$ cat config.mk
export PLATFORM = asap7
export DESIGN_NAME = if_fetch
export DESIGN_NICKNAME = d
export VERILOG_FILES = /design/src/rtl/cups_pkg.sv /design/src/rtl/fetch_pc_gen.sv /design/src/rtl/if_fetch.sv
export SDC_FILE = /design/constraint.sdc
export NUM_CORES = 1
export LEC_CHECK = 0
export ABC_AREA = 1
export BUFFER_PORTS_ARGS = -buffer_cell BUFx4_ASAP7_75t_R
export CORE_UTILIZATION = 30
export CORNER = BC
export CTS_CLUSTER_DIAMETER = 25
export DETAILED_ROUTE_END_ITERATION = 10
export PLACE_DENSITY = 0.58
export SLEW_MARGIN = 10
export SYNTH_ARGS = -nofsm -noshare
export SYNTH_HDL_FRONTEND = slang
export SYNTH_SLANG_ARGS = --single-unit
$ cat constraint.sdc
# times in ps, capacitances in fF
create_clock -name clk -period 165 [get_ports clk]
set_input_delay 33 -clock clk [delete_from_list [all_inputs] [get_ports clk]]
set_output_delay 33 -clock clk [all_outputs]
set_load 0.5 [all_outputs]
$ cat src/rtl/cups_pkg.sv
// Shared fetch-stage types and defaults: FSM state encoding, PC width and the
// bubble encoding that also serves as the IF/ID reset value.
package cups_pkg;

    localparam int          PC_W         = 16;
    localparam logic [15:0] RESET_PC_DEF = 16'h0000;
    localparam logic [15:0] NOP_INSTR_DEF = 16'h0000;

    typedef enum logic [1:0] {
        IDLE  = 2'd0,
        REQ   = 2'd1,
        DRAIN = 2'd2,
        HOLD  = 2'd3
    } fetch_state_t;

    typedef struct packed {
        logic [PC_W-1:0] pc;
        logic [15:0]     instr;
    } fetch_ent_t;

endpackage

$ cat src/rtl/fetch_pc_gen.sv
// Next fetch-PC select: redirect target beats sequential increment beats hold.
// Addition wraps modulo 2^16 with no fault.
module fetch_pc_gen
    import cups_pkg::*;
#(
    parameter logic [PC_W-1:0] PC_INC = 16'd2
) (
    input  logic [PC_W-1:0] i_cur_pc,
    input  logic            i_redirect,
    input  logic [PC_W-1:0] i_redirect_pc,
    input  logic            i_inc,
    output logic [PC_W-1:0] o_next_pc
);

    always_comb begin
        o_next_pc = i_cur_pc;
        if (i_redirect)
            o_next_pc = i_redirect_pc;
        else if (i_inc)
            o_next_pc = i_cur_pc + PC_INC;
    end

endmodule

$ cat src/rtl/if_fetch.sv
// Instruction-fetch stage: single-outstanding imem request/ack, one-entry skid
// buffer for stalls, flush on redirect. Optional IF_PERF_CNT_EN adds stallCycles.
module if_fetch
    import cups_pkg::*;
#(
    parameter logic [PC_W-1:0] RESET_PC  = RESET_PC_DEF,
    parameter logic [PC_W-1:0] PC_INC    = 16'd2,
    parameter logic [15:0]     NOP_INSTR = NOP_INSTR_DEF
) (
    input  logic            clk,
    input  logic            reset,
    input  logic            stall,
    input  logic            redirect,
    input  logic [PC_W-1:0] redirectPC,
    output logic            imem_req,
    output logic [PC_W-1:0] imem_addr,
    input  logic            imem_ack,
    input  logic [15:0]     imem_data,
    output logic [PC_W-1:0] pc,
    output logic [15:0]     instruction,
    output logic            valid
`ifdef IF_PERF_CNT_EN
    ,
    output logic [15:0]     stallCycles
`endif
);

    fetch_state_t    r_state, w_next_state;
    logic [PC_W-1:0] r_fetch_pc, w_next_pc;
    logic [PC_W-1:0] r_addr;
    fetch_ent_t      r_skid;
    logic [PC_W-1:0] r_pc;
    logic [15:0]     r_instr;
    logic            r_valid;

    logic            w_inc;
    logic            w_deliver;
    logic            w_skid_load;
    fetch_ent_t      w_dlv;

    always_comb begin
        w_next_state = r_state;
        w_inc        = 1'b0;
        w_deliver    = 1'b0;
        w_skid_load  = 1'b0;
        w_dlv        = '{pc: r_fetch_pc, instr: imem_data};
        case (r_state)
            IDLE: w_next_state = REQ;
            REQ: begin
                if (redirect) begin
                    // An un-acked request cannot be withdrawn, so its data must be drained.
                    w_next_state = imem_ack ? REQ : DRAIN;
                end else if (imem_ack) begin
                    w_inc = 1'b1;
                    if (stall) begin
                        w_skid_load  = 1'b1;
                        w_next_state = HOLD;
                    end else begin
                        w_deliver = 1'b1;
                    end
                end
            end
            DRAIN: if (imem_ack) w_next_state = REQ;
            HOLD: begin
                if (redirect) begin
                    w_next_state = REQ;
                end else if (!stall) begin
                    w_deliver    = 1'b1;
                    w_dlv        = r_skid;
                    w_next_state = REQ;
                end
            end
            default: w_next_state = IDLE;
        endcase
    end

    fetch_pc_gen #(.PC_INC(PC_INC)) u_pc_gen (
        .i_cur_pc      (r_fetch_pc),
        .i_redirect    (redirect),
        .i_redirect_pc (redirectPC),
        .i_inc         (w_inc),
        .o_next_pc     (w_next_pc)
    );

    always_ff @(posedge clk or negedge reset) begin
        if (!reset) begin
            r_state    <= IDLE;
            r_fetch_pc <= RESET_PC;
            r_addr     <= RESET_PC;
            r_skid     <= '0;
            r_pc       <= RESET_PC;
            r_instr    <= NOP_INSTR;
            r_valid    <= 1'b0;
        end else begin
            r_state    <= w_next_state;
            r_fetch_pc <= w_next_pc;
            // Remember the issued address so DRAIN keeps it stable after fetchPC moves.
            if (r_state == REQ)
                r_addr <= r_fetch_pc;
            if (redirect)
                r_skid <= '0;
            else if (w_skid_load)
                r_skid <= '{pc: r_fetch_pc, instr: imem_data};
            if (redirect) begin
                r_instr <= NOP_INSTR;
                r_valid <= 1'b0;
            end else if (!stall) begin
                if (w_deliver) begin
                    r_pc    <= w_dlv.pc;
                    r_instr <= w_dlv.instr;
                    r_valid <= 1'b1;
                end else begin
                    r_instr <= NOP_INSTR;
                    r_valid <= 1'b0;
                end
            end
        end
    end

    assign imem_req    = (r_state == REQ) || (r_state == DRAIN);
    assign imem_addr   = (r_state == DRAIN) ? r_addr : r_fetch_pc;
    assign pc          = r_pc;
    assign instruction = r_instr;
    assign valid       = r_valid;

`ifdef IF_PERF_CNT_EN
    logic [15:0] r_stall_cnt;

    always_ff @(posedge clk or negedge reset) begin
        if (!reset)
            r_stall_cnt <= '0;
        else if ((stall || r_state == DRAIN) && r_stall_cnt != 16'hFFFF)
            r_stall_cnt <= r_stall_cnt + 16'd1;
    end

    assign stallCycles = r_stall_cnt;
`endif

endmodule

# Yosys cells after proc, flatten, opt, wreduce, memory -nomap -nowiden
# Index checks and enable logic that the tools add are counted.
# W data, S select, Z words.
[totals] ff_bits=99 inputBits=37 output_inout_bits=50 word_cells=57
[op_classes] n_addsub=1 eq_ne=8 n_mux=32 bitwise=2 reduce_logical=6
[ops] operator="$mux W16" count=6
[ops] operator="$mux W32" count=3
[ops] operator="$add A16 B2 Y16 const B" count=1
[ops] operator="$mux W1" count=14
[ops] operator="$mux W2" count=7
[ops] operator="$ne A3 B3 Y1 const B" count=3
[ops] operator="$pmux W2 S4" count=1
[ops] operator="$eq A2 B2 Y1 const B" count=2
[ops] operator="$reduce_and A4 Y1" count=1
[ops] operator="$reduce_bool A2 Y1" count=2
[ops] operator="$reduce_and A3 Y1" count=1
[ops] operator="$eq A2 B1 Y1 const B" count=1
[ops] operator="$logic_not A2 Y1" count=1
[ops] operator="$ne A2 B1 Y1 const B" count=1
[ops] operator="$ne A2 B2 Y1 const B" count=1
[ops] operator="$not A1 Y1" count=2
[ops] operator="$pmux W1 S2" count=1
[ops] operator="$logic_or A1 B1 Y1" count=1

# Depth between registers and ports, before layout
# Gate-level depths: netlist of the first run.
[depth] depth_word=7 ltp_mapped=9 ltp_nobuf=7

# Modules after synthesis
# Synthesis of the first run repeated with hierarchy kept, for this count alone.
[hier_totals] hier_cells=626 area_unflattened_um2=86.999
[by_module_without_submodules] module="if_fetch" n_inst=1 cells_each=523 area_each_um2=76.837
[by_module_without_submodules] module="fetch_pc_gen" n_inst=1 cells_each=103 area_each_um2=10.162

# Worst setup path before layout of the first run
# No wires, ideal clock.
[synth_path] kind="register to output" from="register r_state[1]" to="output port imem_addr[10]" arrival_ps=151.3 t_required_ps=132.0 path_slack_ps=-19.3 stages_incl_launch_ff=6 cell_sequence="DFFASRHQNx1 -> INVx2 -> NAND2x1 -> BUFx2 -> NOR2x1 -> AO21x1"
[synth_between] elab_chain_cells=2
[synth_rtl] element="start: declaration" line_no="if_fetch.sv:28" source="fetch_state_t r_state, w_next_state;"
[synth_rtl] element="start signal: assignment" line_no="if_fetch.sv:95" source="r_state <= w_next_state;"
[synth_rtl] element="$eq A2 B2 Y1" line_no="if_fetch.sv:121" source="assign imem_addr = (r_state == DRAIN) ? r_addr : r_fetch_pc;"
[synth_rtl] element="$mux W16" line_no="if_fetch.sv:121"
[synth_rtl] element="end: declaration" line_no="if_fetch.sv:16" source="output logic [PC_W-1:0] imem_addr,"
# No other way between the ends.

# Worst setup path in the final report of the first run
[layout_path] from="register r_state[0]" to="output port imem_addr[10]"
# The elaborated chain is that of the path after synthesis.

==> results.py, run 1 <==
metrics = {
    "outcome": {
        "status": "finished with violations",
        "failed_checks": "setup timing",
    },
    "yosys": {
        "ys_warn_count": 1,
        "syn_area_um2": 79.4,
        "synth-main-ff-cell": "DFFASRHQNx1",
        "synth_seq_area_share": 0.473,
        "synth_adder_area_share": 0,
        "synthArstFlopShare": 1.00,
        "avgSynthCellArea_um2": 0.144,
        "synth_comb_area_leader": "compound AO/OA/AOI/OAI gates",
        "ys_types": 27,
        "synth_compound_area_frac": 0.277,
        "ys_ff_latch": 99,
        "synth-simple-area-share": 0.162,
        "synth_xor_area_frac": 0,
        "synthCells": 550,
    },
    "placed_design": {
        "dp.cells": 889,
        "dp_hpwl_um": 1350,
        "port_buffers": 86,
        "gp_congestion": 0.548,
        "dp_slack_ps": -7.74,
    },
    "cells_and_area": {
        "seq_area_um2": 37.5,
        "final_cells": 950,
        "multiInputGateArea_um2": 36.2,
        "fillCellCount": 1334,
        "area_growth_pct": 38.5,
        "drive_above_1_share": 0.331,
        "antenna_cells": 0,
        "final_nets": 865,
        "final_cell_mix": "DFFASRHQNx1, TIEHIx1, INVx1, BUFx4, NOR2x1",
    },
    "power": {
        "switching_share": 0.397,
        "p_seq_frac": 0.311,
        "p_switching_mw": 1.73,
        "vdd_ir_drop_max_mv": 16.7,
        "pwr-share-clk": 0.116,
        "combPwrFrac": 0.572,
        "power.internal_mw": 2.62,
        "power_density_nw_per_um2": 39600,
        "p_total_mw": 4.35,
        "p_leak_nw": 52.5,
    },
    "setup_path": {
        "worstSetupPathType": "reg -> out",
        "rr_startpoint": "r_state[0]$_DFFE_PN0P_",
        "worst_setup_path_start_kind": "flop",
        "ff2ff_path_depth": 10,
        "startpoint": "r_state[0]$_DFFE_PN0P_",
        "cp-end-kind": "output port",
        "critPathCapture": "imem_addr[10]",
        "r2r_slack_ps": -34,
        "critPathArrivalTime_ps": 192,
        "regToRegEndpoint": "pc[6]$_DFFE_PN0P_",
        "cp.required_ps": 132,
        "critical_path.max_fanout": 8,
    },
    "global_routing": {
        "overflow": 0,
        "grt_usage": 0.0683,
        "grt_pass1_vias": 5382,
        "grt_max_degree": 35,
        "grt_first_pass_wirelength_um": 2930,
    },
    "floorplanning": {
        "core_area_um2": 258,
        "dieArea_um2": 334,
        "die_x_um": 18.3,
        "die_h_um": 18.3,
        "ioPinCount": 87,
        "rows": 59,
        "start_util": 0.308,
    },
    "sta": {
        "fin_tns_setup_ps": -3046,
        "fmax_ghz": 4.44,
        "setup_violations": 110,
        "hold_viol_final": 0,
        "fin_crit_ps": 225,
        "relSlewSlack": 0.733,
        "drv_slew": 0,
        "rsz0062_at_grt": "yes",
        "worst_pin_slew_ps": 85.5,
        "skew_ps": 4.06,
        "fin_crit_sh": 1.37,
        "setup_slack_ps": -60.3,
    },
    "detailed_routing": {
        "drt_iter0_drc": 149,
        "vias_per_cell": 6.28,
        "dr.pass1.iters": 4,
        "num_vias": 5963,
        "drcViolationCount": 0,
        "ant_nets": 0,
        "routed_wl_um": 1880,
        "wire_per_inst_um": 1.97,
    },
    "clock_network": {
        "path_clk_slew_ps": 24,
        "cts_made_buffers": 9,
        "clkSinkCount": 99,
        "clock_path_buffers": 2,
        "clk_latency_ps": 50,
        "htree_levels": 3,
        "cts_root_buffer": "BUFx4",
        "cts_tree": "done",
    },
    "run": {
        "maxCapViolations": 0,
    },
    "min_path": {
        "hold_path_class": "in -> async",
    },
}
==> what timing repair did <==
action	CTS	global route
setup endpoints to repair	91	111
resized for setup	51	41
pin swaps	25	23
hold endpoints to repair	50	1
setup buffers	8	6
gates cloned	9	4
hold buffers	20	1
==> synthesized netlist by cell type, types with 2 or more instances <==
cell | instances | area [um^2]
AO21x2 | 8 | 0.816
NAND2x1 | 28 | 2.45
BUFx2 | 25 | 1.82
AND2x2 | 9 | 0.787
NOR2x2 | 3 | 0.437
INVx1 | 81 | 3.54
OA21x2 | 3 | 0.306
BUFx3 | 8 | 0.700
AOI21x1 | 12 | 1.40
BUFx6f | 5 | 0.729
AOI211x1 | 16 | 2.80
NAND3x1 | 2 | 0.321
AO21x1 | 65 | 5.69
AO32x1 | 17 | 1.98
DFFASRHQNx1 | 99 | 37.5
OAI21x1 | 21 | 2.45
OAI22x1 | 24 | 3.50
AOI22x1 | 20 | 2.92
AND4x1 | 3 | 0.306
INVx3 | 2 | 0.146
NOR2x1 | 93 | 8.14
==> final cells by class <==
cell class | count | area share
Inverter | 84 | 0.0342
Clock buffer | 9 | 0.00835
Tap cell | 118 | 0.0313
Timing Repair Buffer | 207 | 0.209
Sequential cell | 99 | 0.341
Multi-Input combinational cell | 328 | 0.330
Tie cell | 99 | 0.0394
Clock inverter | 6 | 0.00729
==> kinds of logic (layout without fill, tap and decap cells) <==
family | count (synthesis) | in the layout
compound gates | 187 | 187
buf+inv | 122 | 306
other cells | 1 | 99
flops | 99 | 99
simple gates | 141 | 141
==> critical path, stage by stage, from the launching register on <==
cell and delay [ps]:
DFFASRHQNx1 49, BUFx6f 17, NAND2x2 13, BUFx6f 18, NOR2x1 9, AO21x1 18, BUFx4f 13
==> per-layer routing <==
layer	vias to the layer above	wire length, um	track usage
M1	2278	-	-
M2	3345	798	0.174
M3	281	877	0.124
M4	59	142	0.0192
M5	0	56	0.0187
M6	0	0	0
M7	-	0	0
==> power groups by stage <==
stage                     logic [mW]  clock network, mW  registers, mW
final                           2.49              0.506           1.35
after global routing            2.60              0.539           1.37
after CTS                       2.28              0.513           1.34
after detailed placement        2.04                  0           1.37
after global placement          2.04                  0           1.37
after floorplan                 1.37                  0           1.36
==> how the worst min path moves through the flow <==
stage	to	slack [ps]	depth (start not counted)
final	r_fetch_pc[10]$_DFFE_PN0P_	5	2
after global routing	r_fetch_pc[14]$_DFFE_PN0P_	3	2
after CTS	r_skid[3]$_DFFE_PN0P_	0.1	3
after detailed placement	r_skid[16]$_DFFE_PN0P_	37	1
after global placement	r_skid[16]$_DFFE_PN0P_	37	1
after floorplan	instruction[0]$_DFFE_PN0P_	16	0
==> flip-flops by register name, summed over array words and instances, names as in the netlist <==
| name | count |
|---|---|
| r_fetch_pc | 16 |
| r_skid | 32 |
| r_addr | 16 |
| pc | 16 |
| valid | 1 |
| instruction | 16 |
| r_state | 2 |
==> per-stage QoR <==
step                      utilization  hold WS, ps  cell area, um^2
after floorplan                     -         16.1             84.5
after global placement          0.390         36.7              101
after detailed placement        0.390         36.9              101
after CTS                       0.415        0.119              107
after global routing            0.426         2.88              110
final                           0.426         4.85              110
Power figures use the tool's default switching activity.
==> run 2, diff against run 1 <==
PLACE_DENSITY = default   (was 0.58)
==> results.py, run 2 (synthesis results as in run 1) <==
metrics = {
    "outcome": {
        "status": "finished with violations",
        "failed_checks": "setup timing",
    },
    "clock_network": {
        "htree_levels": 3,
        "cts_made_buffers": 9,
        "path_clk_slew_ps": 24,
        "clkSinkCount": 99,
        "cts_tree": "done",
        "clk_latency_ps": 53,
        "clock_path_buffers": 2,
        "cts_root_buffer": "BUFx4",
    },
    "sta": {
        "whs_ps": 3.12,
        "setup_violations": 113,
        "fin_crit_ps": 221,
        "setup_slack_ps": -55.5,
        "fin_crit_sh": 1.34,
        "drv_slew": 0,
        "relSlewSlack": 0.805,
        "fmax_ghz": 4.53,
        "hold_viol_final": 0,
        "worst_pin_slew_ps": 62.3,
        "rsz0062_at_grt": "yes",
        "skew_ps": 4.37,
    },
    "run": {
        "maxCapViolations": 0,
    },
    "detailed_routing": {
        "routed_wl_um": 1960,
        "vias_per_cell": 6.33,
        "ant_nets": 0,
        "dr.pass1.iters": 4,
        "m4_length_um": 151,
        "wire_per_inst_um": 2.02,
        "wl_m2_um": 805,
        "wl_m3_um": 941,
        "drt_iter0_drc": 185,
        "drcViolationCount": 0,
        "num_vias": 6128,
    },
    "setup_path": {
        "cp-end-kind": "output port",
        "critical_path.max_fanout": 3,
        "regToRegEndpoint": "r_fetch_pc[10]$_DFFE_PN0P_",
        "cp.required_ps": 132,
        "critPathCapture": "imem_addr[0]",
        "critPathArrivalTime_ps": 188,
        "worstSetupPathType": "reg -> out",
        "ff2ff_path_depth": 10,
        "rr_startpoint": "r_state[0]$_DFFE_PN0P_",
        "startpoint": "r_state[1]$_DFFE_PN0P_",
        "worst_setup_path_start_kind": "flop",
        "r2r_slack_ps": -40,
    },
    "placed_design": {
        "gp_congestion": 0.557,
        "dp_hpwl_um": 1360,
        "port_buffers": 86,
        "dp_slack_ps": -6.88,
    },
    "power": {
        "vdd_ir_drop_max_mv": 16.6,
        "p_leak_nw": 54.3,
        "power_density_nw_per_um2": 39200,
    },
    "cells_and_area": {
        "drive_above_1_share": 0.345,
        "largest_reg_flops": 32,
        "final_cell_mix": "DFFASRHQNx1, TIEHIx1, BUFx4, INVx1, NOR2x1",
        "utilization": 0.433,
        "antenna_cells": 0,
        "final_nets": 882,
        "area_growth_pct": 40.8,
        "top_register": "r_skid",
        "fillCellCount": 1311,
    },
    "floorplanning": {
        "rows": 59,
        "die_h_um": 18.3,
        "ioPinCount": 87,
        "die_x_um": 18.3,
        "dieArea_um2": 334,
        "core_area_um2": 258,
        "start_util": 0.308,
    },
    "min_path": {
        "hold_path_class": "in -> reg",
    },
    "global_routing": {
        "overflow": 0,
        "grt_pass1_vias": 5613,
        "grt_max_degree": 33,
        "grt_first_pass_wirelength_um": 3000,
        "grt_usage": 0.0695,
    },
}
[run 2: changes by cell type in the layout (fill, tap and decap cells not counted), moves of 3 or more]
cell    change
BUFx3      +14
BUFx4f      -5
BUFx6f      +5
BUFx4       +4
INVx3       -3
[run 2: layout make-up]
| class | instances | area (um^2) | area share |
|---|---|---|---|
| sequential | 99 | 37.5 | 0.336 |
| multi-input combinational | 329 | 36.5 | 0.326 |
| timing repair buffer | 223 | 24.2 | 0.216 |
| tie | 99 | 4.33 | 0.0387 |
| inverter | 84 | 3.78 | 0.0338 |
| tap | 118 | 3.44 | 0.0308 |
| clock inverter | 6 | 1.09 | 0.00978 |
| clock buffer | 10 | 0.991 | 0.00887 |
[run 2: how the worst min path moves through the flow]
stage / start / end / slack, ps / cells after the start
after floorplan: reset / instruction[0]$_DFFE_PN0P_ / 16 / 0
after global placement: r_skid[16]$_DFFE_PN0P_ / r_skid[16]$_DFFE_PN0P_ / 36 / 1
after detailed placement: r_skid[16]$_DFFE_PN0P_ / r_skid[16]$_DFFE_PN0P_ / 37 / 1
after CTS: imem_data[10] / r_skid[10]$_DFFE_PN0P_ / 0.1 / 3
after global routing: redirect / r_fetch_pc[2]$_DFFE_PN0P_ / 0.6 / 3
final: redirect / r_fetch_pc[2]$_DFFE_PN0P_ / 3 / 3
[run 2: critical path, cell delays in order, from the launching register on]
cell	delay (ps)
DFFASRHQNx1	48
INVx2	12
BUFx3	17
BUFx3	13
AO21x1	16
OAI21x1	10
BUFx4	19
[run 2: stage by stage]
stage	setup TNS, ps	total power [mW]	instances	cell area (um^2)
6_report	-3742	4.39	968	112
5_1_grt	-4299	4.54	968	112
4_1_cts	-3544	4.19	957	109
3_5_place_dp	-185	3.40	889	101
3_3_place_gp	-183	3.40	889	101
2_1_floorplan	-615	2.73	648	84.5
[run 2: routing by layer]
metal  global-route usage  part of all wire
M6                      0                 0
M2                  0.168              0.41
M5                 0.0198             0.031
M3                  0.134              0.48
M4                 0.0191             0.077
M7                      0                 0
[run 2: report_power, final]
part           internal (mW)  total [mW]  switching, mW  leakage (nW)
logic                   1.30        2.48           1.18          42.1
registers               1.15        1.37          0.222          11.0
clock network          0.174       0.532          0.358          1.27
total                   2.62        4.39           1.76          54.3
[run 2: what timing repair did]
action                                  CTS  global route
hold buffers                             21             1
resized for setup                        60            41
endpoints found under the setup margin   85           114
setup buffers                            19            11
pin swaps                                26            20
gates cloned                             12             2
endpoints found under the hold margin    27             1
==> run 3, diff against run 2 <==
ABC_AREA = default   (was 1)
CORE_MARGIN = 2   (was default)
==> results.py, run 3 <==
metrics = {
    "power": {
        "power_density_nw_per_um2": 24900,
        "p_switching_mw": 0.912,
        "pwr-share-clk": 0.218,
        "combPwrFrac": 0.412,
        "p_seq_frac": 0.370,
        "p_leak_nw": 56.3,
        "switching_share": 0.345,
        "power.internal_mw": 1.73,
        "vdd_ir_drop_max_mv": 8.14,
    },
    "detailed_routing": {
        "ant_nets": 0,
        "vias_per_cell": 6.71,
        "drcViolationCount": 0,
        "num_vias": 6164,
        "drt_iter0_drc": 138,
        "routed_wl_um": 1990,
        "wire_per_inst_um": 2.17,
        "wl_m3_um": 959,
        "m4_length_um": 158,
        "top_layer": "M5",
        "wl_m2_um": 795,
        "dr.pass1.iters": 4,
    },
    "clock_network": {
        "clkSinkCount": 99,
        "htree_levels": 3,
        "clock_path_buffers": 2,
        "path_clk_slew_ps": 23,
        "clk_latency_ps": 51,
        "cts_root_buffer": "BUFx4",
        "cts_tree": "done",
        "cts_made_buffers": 9,
    },
    "yosys": {
        "synth-simple-area-share": 0.173,
        "ys_warn_count": 1,
        "avgSynthCellArea_um2": 0.145,
        "synth_adder_area_share": 0,
        "synth_xor_area_frac": 0.0105,
        "syn_area_um2": 76.6,
        "synth_compound_area_frac": 0.239,
        "synth-main-ff-cell": "DFFASRHQNx1",
        "yosysMostFrequentCell": "DFFASRHQNx1",
        "synth_top_area_share": 0.490,
        "netlist_top_cells_count": "DFFASRHQNx1, INVx1, AO21x1",
        "synth_comb_area_leader": "compound AO/OA/AOI/OAI gates",
        "synth_seq_area_share": 0.490,
        "ys_ff_latch": 99,
        "synthArstFlopShare": 1.00,
        "synth_top_area_cell": "DFFASRHQNx1",
        "synthCells": 528,
        "ys_types": 31,
        "synth.area.top_cells": "DFFASRHQNx1, AOI21x1, AO21x1, BUFx2, INVx1",
    },
    "sta": {
        "fin_crit_sh": 1.32,
        "hold_viol_final": 0,
        "worst_pin_slew_ps": 65.5,
        "setup_slack_ps": -52.9,
        "fmax_ghz": 4.59,
        "fin_crit_ps": 218,
        "relSlewSlack": 0.795,
        "rsz0062_at_grt": "yes",
        "setup_violations": 97,
        "skew_ps": 3.16,
        "drv_slew": 0,
    },
    "floorplanning": {
        "die_x_um": 20.0,
        "dieArea_um2": 399,
        "die_h_um": 20.0,
        "ioPinCount": 87,
        "start_util": 0.308,
        "core_area_um2": 249,
        "rows": 58,
    },
    "cells_and_area": {
        "area_growth_pct": 38.5,
        "fillCellCount": 1299,
        "drive_above_1_share": 0.384,
        "largest_reg_flops": 32,
        "final_cell_mix": "DFFASRHQNx1, TIEHIx1, BUFx4, INVx1, BUFx3",
        "antenna_cells": 0,
        "final_nets": 834,
        "utilization": 0.427,
        "top_register": "r_skid",
        "final_area_um2": 106,
    },
    "placed_design": {
        "placed_cell_area_um2": 97.2,
        "port_buffers": 86,
        "dp_hpwl_um": 1450,
        "gp_congestion": 0.546,
    },
    "setup_path": {
        "critical_path.max_fanout": 7,
        "rr_startpoint": "r_state[0]$_DFFE_PN0P_",
        "r2r_slack_ps": -34,
        "worstSetupPathType": "reg -> out",
        "worst_setup_path_start_kind": "flop",
        "cp-end-kind": "output port",
        "startpoint": "r_state[1]$_DFFE_PN0P_",
        "critPathArrivalTime_ps": 185,
        "cp.required_ps": 132,
    },
    "min_path": {
        "min-delay-start": "redirectPC[10]",
        "hold_path_class": "in -> reg",
    },
    "outcome": {
        "failed_checks": "setup timing",
        "status": "finished with violations",
    },
    "global_routing": {
        "grt_max_degree": 33,
        "grt_first_pass_wirelength_um": 3020,
        "grt_pass1_vias": 5466,
        "overflow": 0,
        "grt_usage": 0.0581,
    },
    "run": {
        "maxCapViolations": 0,
    },
}
==> run 3: cell types whose count changed after synthesis, sizes merged, moves of 10 or more <==
| cell | change |
|---|---|
| NOR2 | -75 |
| AND3 | +28 |
| AO21 | -28 |
| AOI21 | +24 |
| OA211 | +22 |
| OR3 | +22 |
| AOI22 | -20 |
| OAI21 | -18 |
| INV | -16 |
| OAI22 | -16 |
| OA21 | +15 |
| AOI211 | -12 |
| BUF | +10 |
| OR2 | +10 |
==> run 3: path summary, 6_finish.rpt <==
kind                                         endpoint  cells past startpoint
max reg2reg                instruction[0]$_DFFE_PN0P_                      8
min reg2reg                    r_skid[20]$_DFFE_PN0P_                      1
min                        r_fetch_pc[10]$_DFFE_PN0P_                      3
max                                     imem_addr[15]                      5
min in group asynchronous  instruction[7]$_DFFE_PN0P_                      3
max in group asynchronous      r_skid[22]$_DFFE_PN0P_                      4
==> run 3: worst max-delay path, cell delays in order (launching register included) <==
cell,delay [ps]
DFFASRHQNx1,54
INVx3,17
BUFx6f,17
AND3x1,20
AOI21x1,9
BUFx4f,16
==> run 3: kinds of logic (layout without fill, tap and decap cells) <==
group | count (synthesis) | after routing
buffers and inverters | 116 | 291
flip-flops | 99 | 99
AND/OR/NAND/NOR | 144 | 145
XOR/XNOR | 5 | 5
AO/OA/AOI/OAI | 163 | 163
other | 1 | 99
==> run 3: final cells by class <==
class / count / area (um^2) / area share
clock buffer: 11 / 1.39 / 0.0131
clock inverter: 5 / 0.904 / 0.00852
inverter: 68 / 3.03 / 0.0286
multi-input combinational: 313 / 33.0 / 0.311
sequential: 99 / 37.5 / 0.354
tap: 116 / 3.38 / 0.0319
tie: 99 / 4.33 / 0.0408
timing repair buffer: 207 / 22.5 / 0.212
==> run 3: per-layer routing <==
| layer | global-route usage | up-vias |
|---|---|---|
| M1 | - | 2260 |
| M5 | 0.0174 | 0 |
| M2 | 0.133 | 3495 |
| M3 | 0.113 | 349 |
| M6 | 0 | 0 |
| M4 | 0.0199 | 60 |
| M7 | 0 | - |
==> run 3: timing repair <==
item                                    4_1_cts  5_1_grt
hold endpoints to repair                     40        4
endpoints found under the setup margin       60      116
hold buffers                                 18        4
gates cloned                                  6        5
gates resized for setup                      44       33
setup buffers                                 6       12
pin swaps                                    15       32
==> run 3: metrics by stage <==
stage	setup WS [ps]	std cells	hold slack [ps]	TNS, ps	total power, mW
floorplan	-18.8	626	16.1	-109	1.62
global placement	-6.50	851	38.0	-156	1.96
detailed placement	-7.12	851	38.4	-173	1.96
CTS	-53.8	897	0.0269	-2373	2.59
global route	-60.0	918	1.32	-3304	2.74
finish	-52.9	918	4.75	-2770	2.64
==> run 3: power groups by stage <==
stage | clock network [mW] | registers (mW) | logic (mW)
2_1_floorplan | 0 | 0.996 | 0.621
3_3_place_gp | 0 | 1.00 | 0.955
3_5_place_dp | 0 | 1.01 | 0.957
4_1_cts | 0.587 | 0.984 | 1.01
5_1_grt | 0.611 | 0.986 | 1.14
6_report | 0.576 | 0.978 | 1.09
